$ cat config.mk
export PLATFORM = asap7
export DESIGN_NAME = dtc_preimage_search_flat
export DESIGN_NICKNAME = d
export VERILOG_FILES = /design/src/rtl/dtc_pkg.sv /design/src/rtl/dtc_preimage_search_if.sv /design/src/rtl/dtc_preimage_search.sv /design/src/flat_wrapper.sv
export SDC_FILE = /design/constraint.sdc
export NUM_CORES = 1
export LEC_CHECK = 0
export BUFFER_PORTS_ARGS = -buffer_cell BUFx2_ASAP7_75t_R
export CAP_MARGIN = 20
export CORE_ASPECT_RATIO = 0.6
export CORE_UTILIZATION = 56
export CORNER = WC
export CTS_BUF_LIST = BUFx16f_ASAP7_75t_R
export CTS_CLUSTER_SIZE = 24
export DETAILED_ROUTE_END_ITERATION = 10
export GPL_TIMING_DRIVEN = 0
export HOLD_SLACK_MARGIN = 15.0
export PLACE_DENSITY = 0.88
export SYNTH_ARGS = -nofsm -noshare
export SYNTH_HDL_FRONTEND = slang
export SYNTH_SLANG_ARGS = --single-unit
$ cat constraint.sdc
# times in ps, capacitances in fF
create_clock -name clk -period 545 [get_ports clk]
set_input_delay 81.75 -clock clk [delete_from_list [all_inputs] [get_ports clk]]
set_output_delay 81.75 -clock clk [all_outputs]
set_load 2 [all_outputs]
$ cat src/rtl/dtc_pkg.sv
// Shared definitions for the decision-tree preimage search engine:
// widths, FSM state encoding and the response record.
package dtc_pkg;

    localparam int FEAT_W = 12;
    localparam int CLS_W  = 3;

    // Probe count reached when every vector of the space has been compared.
    localparam logic [FEAT_W:0] SPACE_CNT = {1'b1, {FEAT_W{1'b0}}};

    typedef enum logic [1:0] {
        IDLE   = 2'd0,
        SEARCH = 2'd1,
        RESP   = 2'd2
    } state_e;

    typedef struct packed {
        logic              found;
        logic [FEAT_W-1:0] vec;
        logic [FEAT_W:0]   probes;
    } rsp_t;

endpackage

$ cat src/rtl/dtc_preimage_search_if.sv
// Host-side request/response port of the preimage search engine.
interface dtc_preimage_search_if;
    import dtc_pkg::*;

    logic              req_valid_i;
    logic              req_ready_o;
    logic [CLS_W-1:0]  req_class_i;
    logic [FEAT_W-1:0] req_start_i;
    logic              abort_i;
    logic              rsp_valid_o;
    logic              rsp_ready_i;
    logic              rsp_found_o;
    logic [FEAT_W-1:0] rsp_vec_o;
    logic [FEAT_W:0]   rsp_probes_o;

    // Host side: issues requests, consumes responses.
    modport master (
        output req_valid_i, req_class_i, req_start_i, abort_i, rsp_ready_i,
        input  req_ready_o, rsp_valid_o, rsp_found_o, rsp_vec_o, rsp_probes_o
    );

    // Engine side.
    modport slave (
        input  req_valid_i, req_class_i, req_start_i, abort_i, rsp_ready_i,
        output req_ready_o, rsp_valid_o, rsp_found_o, rsp_vec_o, rsp_probes_o
    );

endinterface

$ cat src/rtl/dtc_preimage_search.sv
// Sweeps feature vectors through an external combinational classifier,
// one per cycle, until one maps to the requested class or the whole
// vector space has been probed.
module dtc_preimage_search
    import dtc_pkg::*;
(
    input  logic                  clk,
    input  logic                  rst_n,
    dtc_preimage_search_if.slave  bus,
    output logic [FEAT_W-1:0]     probe_o,
    input  logic [CLS_W-1:0]      probe_class_i,
    output logic                  busy_o
);

    state_e            state_q, state_d;
    logic [CLS_W-1:0]  class_q, class_d;
    logic [FEAT_W-1:0] probe_q, probe_d;
    logic [FEAT_W:0]   cnt_q, cnt_d;
    rsp_t              rsp_q, rsp_d;
    logic [FEAT_W:0]   cnt_inc_s;

    // Next-state logic: request accept, per-cycle compare with priority
    // match > exhaustion > abort > advance, and response handshake.
    always_comb begin
        state_d   = state_q;
        class_d   = class_q;
        probe_d   = probe_q;
        cnt_d     = cnt_q;
        rsp_d     = rsp_q;
        cnt_inc_s = cnt_q + (FEAT_W+1)'(1);
        case (state_q)
            IDLE: begin
                if (bus.req_valid_i) begin
                    class_d = bus.req_class_i;
                    probe_d = bus.req_start_i;
                    cnt_d   = {(FEAT_W+1){1'b0}};
                    state_d = SEARCH;
                end else begin
                    state_d = IDLE;
                end
            end
            SEARCH: begin
                if (probe_class_i == class_q) begin
                    rsp_d.found  = 1'b1;
                    rsp_d.vec    = probe_q;
                    rsp_d.probes = cnt_inc_s;
                    state_d      = RESP;
                end else if (cnt_inc_s == SPACE_CNT) begin
                    rsp_d.found  = 1'b0;
                    rsp_d.vec    = probe_q;
                    rsp_d.probes = SPACE_CNT;
                    state_d      = RESP;
                end else if (bus.abort_i) begin
                    rsp_d.found  = 1'b0;
                    rsp_d.vec    = probe_q;
                    rsp_d.probes = cnt_inc_s;
                    state_d      = RESP;
                end else begin
                    // Natural FEAT_W-bit overflow gives the wrap to zero.
                    probe_d = probe_q + FEAT_W'(1);
                    cnt_d   = cnt_inc_s;
                end
            end
            RESP: begin
                if (bus.rsp_ready_i) begin
                    state_d = IDLE;
                end else begin
                    state_d = RESP;
                end
            end
            default: begin
                state_d = IDLE;
            end
        endcase
    end

    // State and datapath registers with synchronous active-low reset.
    always_ff @(posedge clk) begin
        if (!rst_n) begin
            state_q <= IDLE;
            class_q <= {CLS_W{1'b0}};
            probe_q <= {FEAT_W{1'b0}};
            cnt_q   <= {(FEAT_W+1){1'b0}};
            rsp_q   <= '0;
        end else begin
            state_q <= state_d;
            class_q <= class_d;
            probe_q <= probe_d;
            cnt_q   <= cnt_d;
            rsp_q   <= rsp_d;
        end
    end

    // Outputs come straight from flops or a decode of the state flop.
    assign probe_o          = probe_q;
    assign busy_o           = (state_q != IDLE);
    assign bus.req_ready_o  = (state_q == IDLE);
    assign bus.rsp_valid_o  = (state_q == RESP);
    assign bus.rsp_found_o  = rsp_q.found;
    assign bus.rsp_vec_o    = rsp_q.vec;
    assign bus.rsp_probes_o = rsp_q.probes;

endmodule
$ cat src/flat_wrapper.sv
// flat-port wrapper written by rule: the top's interface ports become plain ports
module dtc_preimage_search_flat import dtc_pkg::*;
  (clk, rst_n, probe_o, probe_class_i, busy_o, bus_req_valid_i, bus_req_class_i, bus_req_start_i, bus_abort_i, bus_rsp_ready_i, bus_req_ready_o, bus_rsp_valid_o, bus_rsp_found_o, bus_rsp_vec_o, bus_rsp_probes_o);
  dtc_preimage_search_if bus_i ();
  input  logic clk;
  input  logic rst_n;
  output logic [FEAT_W-1:0] probe_o;
  input  logic [CLS_W-1:0] probe_class_i;
  output logic busy_o;
  input wire logic [$bits(bus_i.req_valid_i)-1:0] bus_req_valid_i;
  input wire logic [$bits(bus_i.req_class_i)-1:0] bus_req_class_i;
  input wire logic [$bits(bus_i.req_start_i)-1:0] bus_req_start_i;
  input wire logic [$bits(bus_i.abort_i)-1:0] bus_abort_i;
  input wire logic [$bits(bus_i.rsp_ready_i)-1:0] bus_rsp_ready_i;
  output wire logic [$bits(bus_i.req_ready_o)-1:0] bus_req_ready_o;
  output wire logic [$bits(bus_i.rsp_valid_o)-1:0] bus_rsp_valid_o;
  output wire logic [$bits(bus_i.rsp_found_o)-1:0] bus_rsp_found_o;
  output wire logic [$bits(bus_i.rsp_vec_o)-1:0] bus_rsp_vec_o;
  output wire logic [$bits(bus_i.rsp_probes_o)-1:0] bus_rsp_probes_o;
  assign bus_i.req_valid_i = bus_req_valid_i;
  assign bus_i.req_class_i = bus_req_class_i;
  assign bus_i.req_start_i = bus_req_start_i;
  assign bus_i.abort_i = bus_abort_i;
  assign bus_i.rsp_ready_i = bus_rsp_ready_i;
  assign bus_req_ready_o = bus_i.req_ready_o;
  assign bus_rsp_valid_o = bus_i.rsp_valid_o;
  assign bus_rsp_found_o = bus_i.rsp_found_o;
  assign bus_rsp_vec_o = bus_i.rsp_vec_o;
  assign bus_rsp_probes_o = bus_i.rsp_probes_o;
  dtc_preimage_search u_core (.clk(clk), .rst_n(rst_n), .bus(bus_i), .probe_o(probe_o), .probe_class_i(probe_class_i), .busy_o(busy_o));
endmodule
==> impl_metrics.csv, run 1 <==
group,metric,value,unit
clock_network,clock_tree.buffer_depth,2,
timing,hold_viol_final,0,
placement,place_area,50.7,µm²
synth,syn_nets,388,
setup_path,critical_path_class,"reg2reg",
drt,antenna_left,0,
global_route,track_usage,0.103,
timing,drv_slew,0,
timing,fin_skew,4.19,ps
drt,drt_pre_antenna_iters,3,
clock_network,tritoncts,"done",
status,status,"finished clean",
clock_network,cts_max_level,2,
layout,antenna_cells,0,
global_route,grt_pass1_wl,1550,µm
setup_path,cp_cell_sequence,"BUFx6f -> OR5x1 -> BUFx6f -> OR5x1 -> AO21x1 -> BUFx6f -> BUFx2 -> NAND2x1 -> OA211x2 -> BUFx2",
layout,finalInstanceArea,53.8,µm²
synth,synth.distinct_cells,29,
die,die_area,121,µm²
global_route,grt.overflow.total,0,
die,initial_core_util,0.577,
synth,ys_ff_latch,56,
flow_run,max-cap-violations,0,
layout,area_growth,20.5,%
placement,place_congestion,0.580,
setup_path,cp_common_cell,"BUFx6f",
timing,timing.final.crit_share,0.991,
drt,detailedRoute.firstIterationViolations,61,
clock_network,clk_latency,59,ps
placement,detailed_place_hpwl,723,µm
drt,viasPerCell,7.32,
timing,finalSetupViolCount,0,
clock_network,root_buffer,"BUFx16f",
drt,routedWlPerCell,1.99,µm
timing,period_needed,540,ps
setup_path,critPathSlowestCell,"OR5x1",
timing,maxSlewHeadroom,0.607,
layout,final_cells,501,
setup_path,crit_required,586,ps
die,die_w,13.5,µm
timing,tightest_slew,126,ps
setup_path,cp_max_fo,8,
clock_network,clkTransAtPathRegs,19,ps
clock_network,cts_buffers,5,
die,fp.dieH,8.91,µm
pwr,max-vdd-ir-drop,2090,µV
setup_path,cp-start-kind,"flip-flop",
layout,final_layout_size_suffix_gt1_frac,0.437,
global_route,grt_pass1_vias,3331,
die,coreArea,77.3,µm²
synth,synth.top_cell.area_share,0.366,
global_route,grt_max_degree,17,
timing,fin_setup_tns,0,ps
pwr,powerDensity,5280,nW/µm²
synth,ys_seq_area_frac,0.366,
setup_path,cpPeakStageDelay,105,ps
synth,yosysTopAreaCell,"DFFHQNx1",
drt,drc,0,
synth,synthCells,365,
min_path,holdCritPathClass,"in2reg",
placement,numPortBuffers,63,
clock_network,cts.sinks,56,
drt,finalWirelength,995,µm
die,num_rows,25,
clock_network,post_cts_resized,0,
drt,vias,3666,
setup_path,cp-end-kind,"flip-flop",
timing,fmax,1850,MHz
layout,layout.nets,473,
pwr,power_leakage,752,nW
setup_path,critPathArrivalTime,581,ps
placement,dp.cells,478,
synth,syn_area,44.6,µm²
synth,syn_area_per_cell,0.122,µm²
die,num_io_pins,64,
clock_network,hold_buffers,0,
synth,synth_area_leaders,"DFFHQNx1 (37%), AO21x1 (6.3%), NAND2x1 (5.5%), OA211x2 (5.5%), AND3x1 (4.7%)",
synth,yosysWarnings,1,
layout make-up:
class                   instances  area [µm²]
inverters                      48        2.10
repair buffers                 77        5.76
fillers                       395        23.5
clock inverters                 3       0.175
plain buffers                  39        3.78
well taps                      50        1.46
flip-flops and latches         56        16.3
clock buffers                   5        1.60
multi-input cells             223        22.6
cells in the mapped netlist:
cell type / instances
BUFx3: 4
OR5x1: 3
OA211x2: 21
INVx1: 48
NAND3x2: 1
NAND2x2: 1
OAI21x1: 9
BUFx2: 23
DFFHQNx1: 56
OR3x1: 17
AO221x1: 1
NOR2x1: 9
AO22x1: 3
NOR3x1: 1
AO21x1: 32
XOR2x2: 3
OR2x2: 9
XNOR2x2: 5
AND2x4: 1
NAND2x1: 28
AOI21x1: 4
AO32x1: 11
OA31x2: 1
OR4x1: 6
OA21x2: 12
AND3x1: 24
BUFx6f: 12
AND2x2: 19
AND4x1: 1
path summary, 6_finish.rpt:
check	startpoint	end	slack (ps)	cells after the start
min reg2reg	u_core.bus.rsp_probes_o[6]$_SDFFE_PN0P_	u_core.bus.rsp_probes_o[6]$_SDFFE_PN0P_	93	2
min	bus_rsp_ready_i	u_core.state_q[1]$_SDFFE_PN0P_	63	3
max	u_core.cnt_q[0]$_SDFFE_PN0P_	u_core.bus.rsp_vec_o[5]$_SDFFE_PN0P_	5	10
max reg2reg	u_core.cnt_q[0]$_SDFFE_PN0P_	u_core.bus.rsp_vec_o[5]$_SDFFE_PN0P_	5	10
sequential cells by signal, summed over array words and instances (netlist names):
register / cells
u_core.class_q: 3
u_core.probe_o: 12
u_core.bus.rsp_vec_o: 12
u_core.bus.rsp_found_o: 1
u_core.state_q: 2
u_core.bus.rsp_probes_o: 13
u_core.cnt_q: 13
layout by cell type (no fill, tap or decap), types with 4 or more instances in the layout:
| cell | instances |
|---|---|
| BUFx16f | 5 |
| BUFx3 | 4 |
| AOI21x1 | 4 |
| AND2x2 | 19 |
| NOR2x1 | 9 |
| BUFx6f | 14 |
| OR4x1 | 6 |
| AO32x1 | 11 |
| OAI21x1 | 9 |
| OA211x2 | 21 |
| AND3x1 | 24 |
| DFFHQNx1 | 56 |
| NAND2x1 | 28 |
| AO21x1 | 32 |
| XNOR2x2 | 5 |
| INVx1 | 48 |
| OR2x2 | 9 |
| OA21x2 | 12 |
| BUFx2 | 98 |
| OR3x1 | 17 |
cell families (layout without fill, tap and decap cells):
group | count (synthesis) | count (layout) | synth area share
xor gates and xnor gates | 8 | 8 | 0.0288
and+or+nand+nor | 120 | 121 | 0.248
DFF | 56 | 56 | 0.366
buffers and inverters | 87 | 172 | 0.132
AOI/OAI and AO/OA | 94 | 94 | 0.225
layer usage:
| layer | wire length [µm] | track usage |
|---|---|---|
| M7 | 0 | 0 |
| M6 | 0 | 0 |
| M5 | 34 | 0.0318 |
| M4 | 142 | 0.0376 |
| M3 | 435 | 0.186 |
| M2 | 382 | 0.249 |
metrics by stage:
stage / utilization / power (W) / hold slack (ps) / setup WS (ps)
2_1_floorplan: - / 0.000178 / 88.8 / 26.2
3_3_place_gp: 0.655 / 0.000194 / 91.5 / -2.03
3_5_place_dp: 0.655 / 0.000195 / 93.6 / -6.66
4_1_cts: 0.684 / 0.000281 / 61.9 / 3.50
5_1_grt: 0.696 / 0.000291 / 64.9 / -0.560
6_report: 0.696 / 0.000284 / 62.7 / 4.74
repair_timing:
action | 4_1_cts | 5_1_grt
cloned | 1 | 0
setup buffers | 4 | 10
pin swaps | 2 | 3
setup endpoints to repair | 3 | 15
critical path, delay by kind of cell (launching register included):
kind            cells  cell delay (ps)
simple gates        3              186
buf+inv             5              162
flops               1               79
compound gates      2               92
power by group:
part	total [W]	switching, W	leakage (nW)	internal, W
Clock	0.0000861	0.0000354	37.5	0.0000507
Sequential	0.000118	0.00000726	148	0.000111
Combinational	0.0000797	0.0000391	566	0.0000400
Total	0.000284	0.0000818	752	0.000201
Power figures use the tool's default switching activity.
==> run 2, diff against run 1 <==
--- a/config.mk
+++ b/config.mk
@@ -5,17 +5,18 @@
 export SDC_FILE = /design/constraint.sdc
 export NUM_CORES = 1
 export LEC_CHECK = 0
+export ABC_AREA = 1
 export BUFFER_PORTS_ARGS = -buffer_cell BUFx2_ASAP7_75t_R
 export CAP_MARGIN = 20
 export CORE_ASPECT_RATIO = 0.6
-export CORE_UTILIZATION = 56
+export CORE_UTILIZATION = 58
 export CORNER = WC
 export CTS_BUF_LIST = BUFx16f_ASAP7_75t_R
 export CTS_CLUSTER_SIZE = 24
 export DETAILED_ROUTE_END_ITERATION = 10
 export GPL_TIMING_DRIVEN = 0
 export HOLD_SLACK_MARGIN = 15.0
-export PLACE_DENSITY = 0.88
+export PLACE_DENSITY = 0.89
 export SYNTH_ARGS = -nofsm -noshare
 export SYNTH_HDL_FRONTEND = slang
 export SYNTH_SLANG_ARGS = --single-unit
==> impl_metrics.csv, run 2 <==
group,metric,value,unit
clock_network,cts_max_level,2,
placement,place_congestion,0.511,
setup_path,critPathArrivalTime,577,ps
die,coreArea,90.1,µm²
min_path,holdCritPathClass,"in2reg",
clock_network,root_buffer,"BUFx16f",
global_route,grt_max_degree,18,
setup_path,crit_buf_inv,2,
die,die_w,14.4,µm
synth,ys_top_cells_by_count,"INVx1 (63), OAI21x1 (59), DFFHQNx1 (56), NOR2x2 (55), AND2x2 (48)",
setup_path,cp_common_cell,"NOR2x2",
pwr,max-vdd-ir-drop,1900,µV
timing,hold_viol_final,0,
timing,finalSetupViolCount,0,
setup_path,critPathSlowestCell,"DFFHQNx1",
timing,period_needed,539,ps
layout,area_growth,19.3,%
layout,layout.nets,546,
die,num_io_pins,64,
placement,numPortBuffers,63,
setup_path,cp-start-kind,"flip-flop",
layout,fillers,449,
pwr,power_leakage,826,nW
timing,holdWs,84.2,ps
drt,routedWlPerCell,1.72,µm
timing,fin_skew,4.19,ps
clock_network,tritoncts,"done",
global_route,grt.overflow.total,0,
setup_path,crit_required,583,ps
layout,finalInstanceArea,64.2,µm²
setup_path,cp-end-kind,"flip-flop",
synth,syn_nets,451,
timing,timing.final.crit_share,0.990,
drt,detailedRoute.firstIterationViolations,41,
synth,ys_async_sr_fraction,0,
global_route,grt_pass1_vias,3432,
flow_run,max-cap-violations,0,
layout,regArea,16.3,µm²
drt,vias,3612,
synth,synth.distinct_cells,23,
layout,final_util,0.713,
timing,tightest_slew,147,ps
clock_network,cts.sinks,56,
setup_path,critical_path_class,"reg2reg",
pwr,totalPowerFinal,0.000336,W
synth,synth_area_leaders,"DFFHQNx1 (30%), NOR2x2 (15%), OAI21x1 (13%), AND2x2 (7.8%), NAND2x1 (5.7%)",
synth,yosysTopAreaCell,"DFFHQNx1",
clock_network,clk_latency,59,ps
layout,antenna_cells,0,
pwr,powerDensity,5230,nW/µm²
drt,finalWirelength,992,µm
layout,final_common_cell,"BUFx2",
layout,final_layout_size_suffix_gt1_frac,0.490,
synth,syn_area_per_cell,0.126,µm²
die,num_rows,27,
status,status,"finished clean",
clock_network,clkTransAtPathRegs,20,ps
synth,yosysMostFrequentCell,"INVx1",
global_route,track_usage,0.0913,
setup_path,crit_family,"simple AND/OR/NAND/NOR gates",
synth,synth_ff_type,"DFFHQNx1",
synth,ys_seq_area_frac,0.303,
synth,syn_area,53.9,µm²
setup_path,cp_cell_sequence,"NOR2x2 -> NAND2x2 -> NOR2x2 -> AND2x4 -> XOR2x2 -> NAND2x2 -> OAI21x1 -> AOI21x1 -> BUFx3 -> BUFx6f -> AND2x2 -> NOR2x2",
global_route,grt_pass1_wl,1590,µm
drt,drc,0,
die,die_area,137,µm²
synth,synthCells,428,
layout,mostFrequentLayoutCells,"BUFx2 (89), INVx1 (63), OAI21x1 (59)",
die,fp.dieH,9.46,µm
clock_network,clock_tree.buffer_depth,2,
timing,fmax,1850,MHz
timing,grt_setup_unrepaired,"true",
timing,maxSlewHeadroom,0.542,
synth,yosysWarnings,1,
placement,place_ws,-41.3,ps
setup_path,cpPeakStageDelay,92,ps
drt,drt_pre_antenna_iters,3,
timing,drv_slew,0,
placement,detailed_place_hpwl,764,µm
clock_network,cts_buffers,5,
die,initial_core_util,0.597,
drt,antenna_left,0,
timing,setup_ws,5.67,ps
drt,viasPerCell,6.25,
layout,multiInputGateArea,32.3,µm²
setup_path,cp_max_fo,10,
placement,place_area,60.0,µm²
synth,synth.top_cell.area_share,0.303,
synth,ys_ff_latch,56,
run 2: cell types whose count changed in the layout (fill, tap and decap cells not counted), moves of 11 or more:
cell     delta
NOR2x2     +55
AND3x1     -17
AO32x1     -11
AND2x2     +29
XOR2x2     +13
OR3x1      -17
AO21x1     -20
INVx1      +15
OA211x2    -18
NOR2x1     +18
OAI21x1    +50
OA21x2     -12
run 2: worst paths after layout:
kind                                                         startpoint                                      end  slack (ps)  cells past startpoint
worst max register to register             u_core.cnt_q[1]$_SDFFE_PN0P_  u_core.bus.rsp_probes_o[7]$_SDFFE_PN0P_           6                     12
worst max-delay path                       u_core.cnt_q[1]$_SDFFE_PN0P_  u_core.bus.rsp_probes_o[7]$_SDFFE_PN0P_           6                     12
worst min-delay path                                    bus_rsp_ready_i           u_core.state_q[1]$_SDFFE_PN0P_          84                      4
worst min register to register  u_core.bus.rsp_probes_o[6]$_SDFFE_PN0P_  u_core.bus.rsp_probes_o[6]$_SDFFE_PN0P_         103                      2
run 2: tightest hold or removal path: cells and delay by family:
family / cells / cell delay, ps
compound gates: 1 / 29
buf+inv: 2 / 27
simple gates: 1 / 25
run 2: layout make-up:
class,count,share of cell area
multi-input cells,284,0.503
flip-flops and latches,56,0.254
repair buffers,88,0.103
inverters,67,0.0465
plain buffers,21,0.0368
clock buffers,6,0.0300
well taps,54,0.0245
clock inverters,2,0.00204
run 2: where the power goes:
| group | internal [W] | total, W | leakage [nW] | switching (W) |
|---|---|---|---|---|
| registers | 0.000113 | 0.000121 | 152 | 0.00000793 |
| logic | 0.0000540 | 0.000118 | 629 | 0.0000635 |
| clock network | 0.0000602 | 0.0000971 | 44.2 | 0.0000368 |
run 2: cell families (layout without fill, tap and decap cells):
group                  Yosys count  after routing  share of synthesized area
AO/OA/AOI/OAI                   82             82                      0.172
AND/OR/NAND/NOR                184            184                      0.372
flip-flops                      56             56                      0.303
XOR/XNOR                        18             18                     0.0536
buffers and inverters           88            184                     0.0994
run 2: timing repair:
action | in CTS | in global routing
setup endpoints to repair | 52 | 52
cloned | 0 | 2
hold buffers | 0 | 0
gates resized for setup | 0 | 2
pin swaps | 4 | 7
setup buffers | 6 | 17
run 2: stage by stage:
| stage | cells | TNS [ps] |
|---|---|---|
| 3_3_place_gp | 545 | -1484 |
| 4_1_cts | 559 | 0 |
| 5_1_grt | 578 | -96.6 |
| 3_5_place_dp | 545 | -1903 |
| 6_report | 578 | 0 |
| 2_1_floorplan | 428 | 0 |
run 2: routing by layer:
metal	GRT usage	up-vias	routed length, µm
M1	-	1478	-
M2	0.215	1902	391
M3	0.168	195	455
M4	0.0360	37	113
M5	0.0267	0	31
M6	0	0	0
M7	0	-	0
==> run 3, diff against run 2 <==
--- a/config.mk
+++ b/config.mk
@@ -5,18 +5,17 @@
 export SDC_FILE = /design/constraint.sdc
 export NUM_CORES = 1
 export LEC_CHECK = 0
-export ABC_AREA = 1
 export BUFFER_PORTS_ARGS = -buffer_cell BUFx2_ASAP7_75t_R
 export CAP_MARGIN = 20
 export CORE_ASPECT_RATIO = 0.6
-export CORE_UTILIZATION = 58
+export CORE_UTILIZATION = 51
 export CORNER = WC
 export CTS_BUF_LIST = BUFx16f_ASAP7_75t_R
 export CTS_CLUSTER_SIZE = 24
 export DETAILED_ROUTE_END_ITERATION = 10
 export GPL_TIMING_DRIVEN = 0
 export HOLD_SLACK_MARGIN = 15.0
-export PLACE_DENSITY = 0.89
+export PLACE_DENSITY = 0.85
 export SYNTH_ARGS = -nofsm -noshare
 export SYNTH_HDL_FRONTEND = slang
 export SYNTH_SLANG_ARGS = --single-unit
==> constraint.sdc (replaced) <==
# times in ps, capacitances in fF
create_clock -name clk -period 460 [get_ports clk]
set_input_delay 69 -clock clk [delete_from_list [all_inputs] [get_ports clk]]
set_output_delay 69 -clock clk [all_outputs]
set_load 2 [all_outputs]
==> impl_metrics.csv, run 3 (synthesis gave the netlist of run 1 again) <==
group,metric,value,unit
status,status,"finished with violations",
status,violations,"setup timing",
timing,drv_slew,0,
global_route,grt_pass1_wl,1610,µm
clock_network,tritoncts,"done",
clock_network,clock_tree.buffer_depth,2,
setup_path,critPathSlowestCell,"OR5x1",
setup_path,cp-end-kind,"flip-flop",
setup_path,cp_max_fo,7,
layout,fillers,424,
timing,grt_setup_unrepaired,"true",
drt,finalWirelength,1060,µm
drt,antenna_left,0,
clock_network,clk_latency,58,ps
layout,antenna_cells,0,
global_route,grt_pass1_vias,3331,
setup_path,crit_required,500,ps
global_route,grt_max_degree,18,
setup_path,cp-start-kind,"flip-flop",
setup_path,cpPeakStageDelay,97,ps
die,die_w,14.1,µm
die,fp.dieH,9.24,µm
die,initial_core_util,0.528,
layout,multiInputGateArea,22.6,µm²
pwr,powerDensity,6560,nW/µm²
die,coreArea,84.5,µm²
layout,final_layout_size_suffix_gt1_frac,0.456,
timing,tightest_slew,135,ps
clock_network,cts_max_level,2,
clock_network,cts_buffers,5,
setup_path,cp_cell_sequence,"OR5x1 -> OR5x1 -> NAND3x2 -> BUFx6f -> BUFx6f -> AND3x1 -> OA21x2",
layout,regArea,16.3,µm²
placement,place_congestion,0.550,
clock_network,clkTransAtPathRegs,18,ps
drt,dr_wl_m3,438,µm
drt,drt_pre_antenna_iters,4,
pwr,max-vdd-ir-drop,2210,µV
timing,fmax,2070,MHz
layout,final_common_cell,"BUFx2",
global_route,track_usage,0.0982,
drt,routedWlPerCell,2.07,µm
min_path,holdCritPathClass,"in2reg",
setup_path,r2r_slack,-22,ps
timing,finalSetupViolCount,37,
die,num_rows,26,
die,die_area,130,µm²
placement,numPortBuffers,63,
timing,setup_ws,-22.4,ps
drt,wl_m2,399,µm
die,num_io_pins,64,
layout,mostFrequentLayoutCells,"BUFx2 (96), DFFHQNx1 (56), INVx1 (48)",
global_route,grt.overflow.total,0,
clock_network,root_buffer,"BUFx16f",
placement,detailed_place_hpwl,732,µm
drt,wl_m4,177,µm
layout,layout.nets,480,
timing,timing.final.crit_share,1.05,
timing,fin_skew,3.92,ps
setup_path,critPathArrivalTime,522,ps
timing,period_needed,482,ps
drt,drc,0,
drt,viasPerCell,7.21,
timing,hold_viol_final,0,
setup_path,critical_path_class,"reg2reg",
drt,detailedRoute.firstIterationViolations,85,
timing,fin_setup_tns,-433,ps
pwr,power_leakage,805,nW
flow_run,max-cap-violations,0,
drt,vias,3677,
layout,area_growth,25.5,%
pwr,totalPowerFinal,0.000367,W
clock_network,cts.sinks,56,
timing,maxSlewHeadroom,0.579,
==> run 3: cell types whose count changed in the layout (fill, tap and decap cells not counted), sizes merged, moves of 17 or more <==
cell,change
OAI21,-50
AND2,-37
AND3,+17
AO21,+20
OA211,+18
NOR2,-73
OR3,+17
INV,-20
==> run 3: path summary, 6_finish.rpt <==
| path | start | endpoint | cells past startpoint |
|---|---|---|---|
| worst min-delay path | bus_rsp_ready_i | u_core.state_q[1]$_SDFFE_PN0P_ | 3 |
| worst max register to register | u_core.cnt_q[3]$_SDFFE_PN0P_ | u_core.cnt_q[12]$_SDFFE_PN0P_ | 7 |
| worst min register to register | u_core.bus.rsp_probes_o[6]$_SDFFE_PN0P_ | u_core.bus.rsp_probes_o[6]$_SDFFE_PN0P_ | 2 |
| worst max-delay path | u_core.cnt_q[3]$_SDFFE_PN0P_ | u_core.cnt_q[12]$_SDFFE_PN0P_ | 7 |
==> run 3: what timing repair did <==
action / in CTS / in global routing
gates cloned: 4 / 1
hold buffers: 0 / 0
resized for setup: 28 / 12
pin swaps: 30 / 17
endpoints found under the setup margin: 52 / 53
setup buffers: 24 / 12
==> run 3: worst max-delay path: cells and delay by family, from the launching register on <==
kind	cells	cell delay [ps]
buf+inv	2	70
flops	1	82
simple gates	4	279
compound gates	1	31
==> run 3: area by class of cell <==
| cell class | instances | share of cell area |
|---|---|---|
| Clock inverter | 1 | 0.00104 |
| Buffer | 21 | 0.0451 |
| Sequential cell | 56 | 0.292 |
| Timing Repair Buffer | 103 | 0.153 |
| Multi-Input combinational cell | 222 | 0.405 |
| Tap cell | 52 | 0.0271 |
| Inverter | 48 | 0.0375 |
| Clock buffer | 7 | 0.0401 |
==> run 3: per-layer routing <==
metal  track usage  share of wire
M2           0.248           0.38
M6               0              0
M5          0.0316          0.039
M4          0.0409           0.17
M3           0.164           0.41
M7               0              0
==> run 3: power breakdown <==
| part | internal, W | switching, W | leakage [nW] |
|---|---|---|---|
| clock | 0.0000822 | 0.0000435 | 50.2 |
| combinational | 0.0000522 | 0.0000486 | 607 |
| sequential | 0.000131 | 0.00000848 | 148 |
| total | 0.000266 | 0.000101 | 805 |
==> run 3: stage by stage <==
step	worst slack, ps	std cells	hold WS (ps)	util	cell area, µm²
after global placement	-82.7	480	92.9	0.604	51.1
after floorplan	-53.5	365	86.8	-	45.0
after CTS	-58.4	500	49.8	0.652	55.1
final	-22.4	510	53.3	0.662	56.0
after detailed placement	-83.0	480	93.9	0.604	51.1
after global routing	-30.8	510	53.2	0.662	56.0
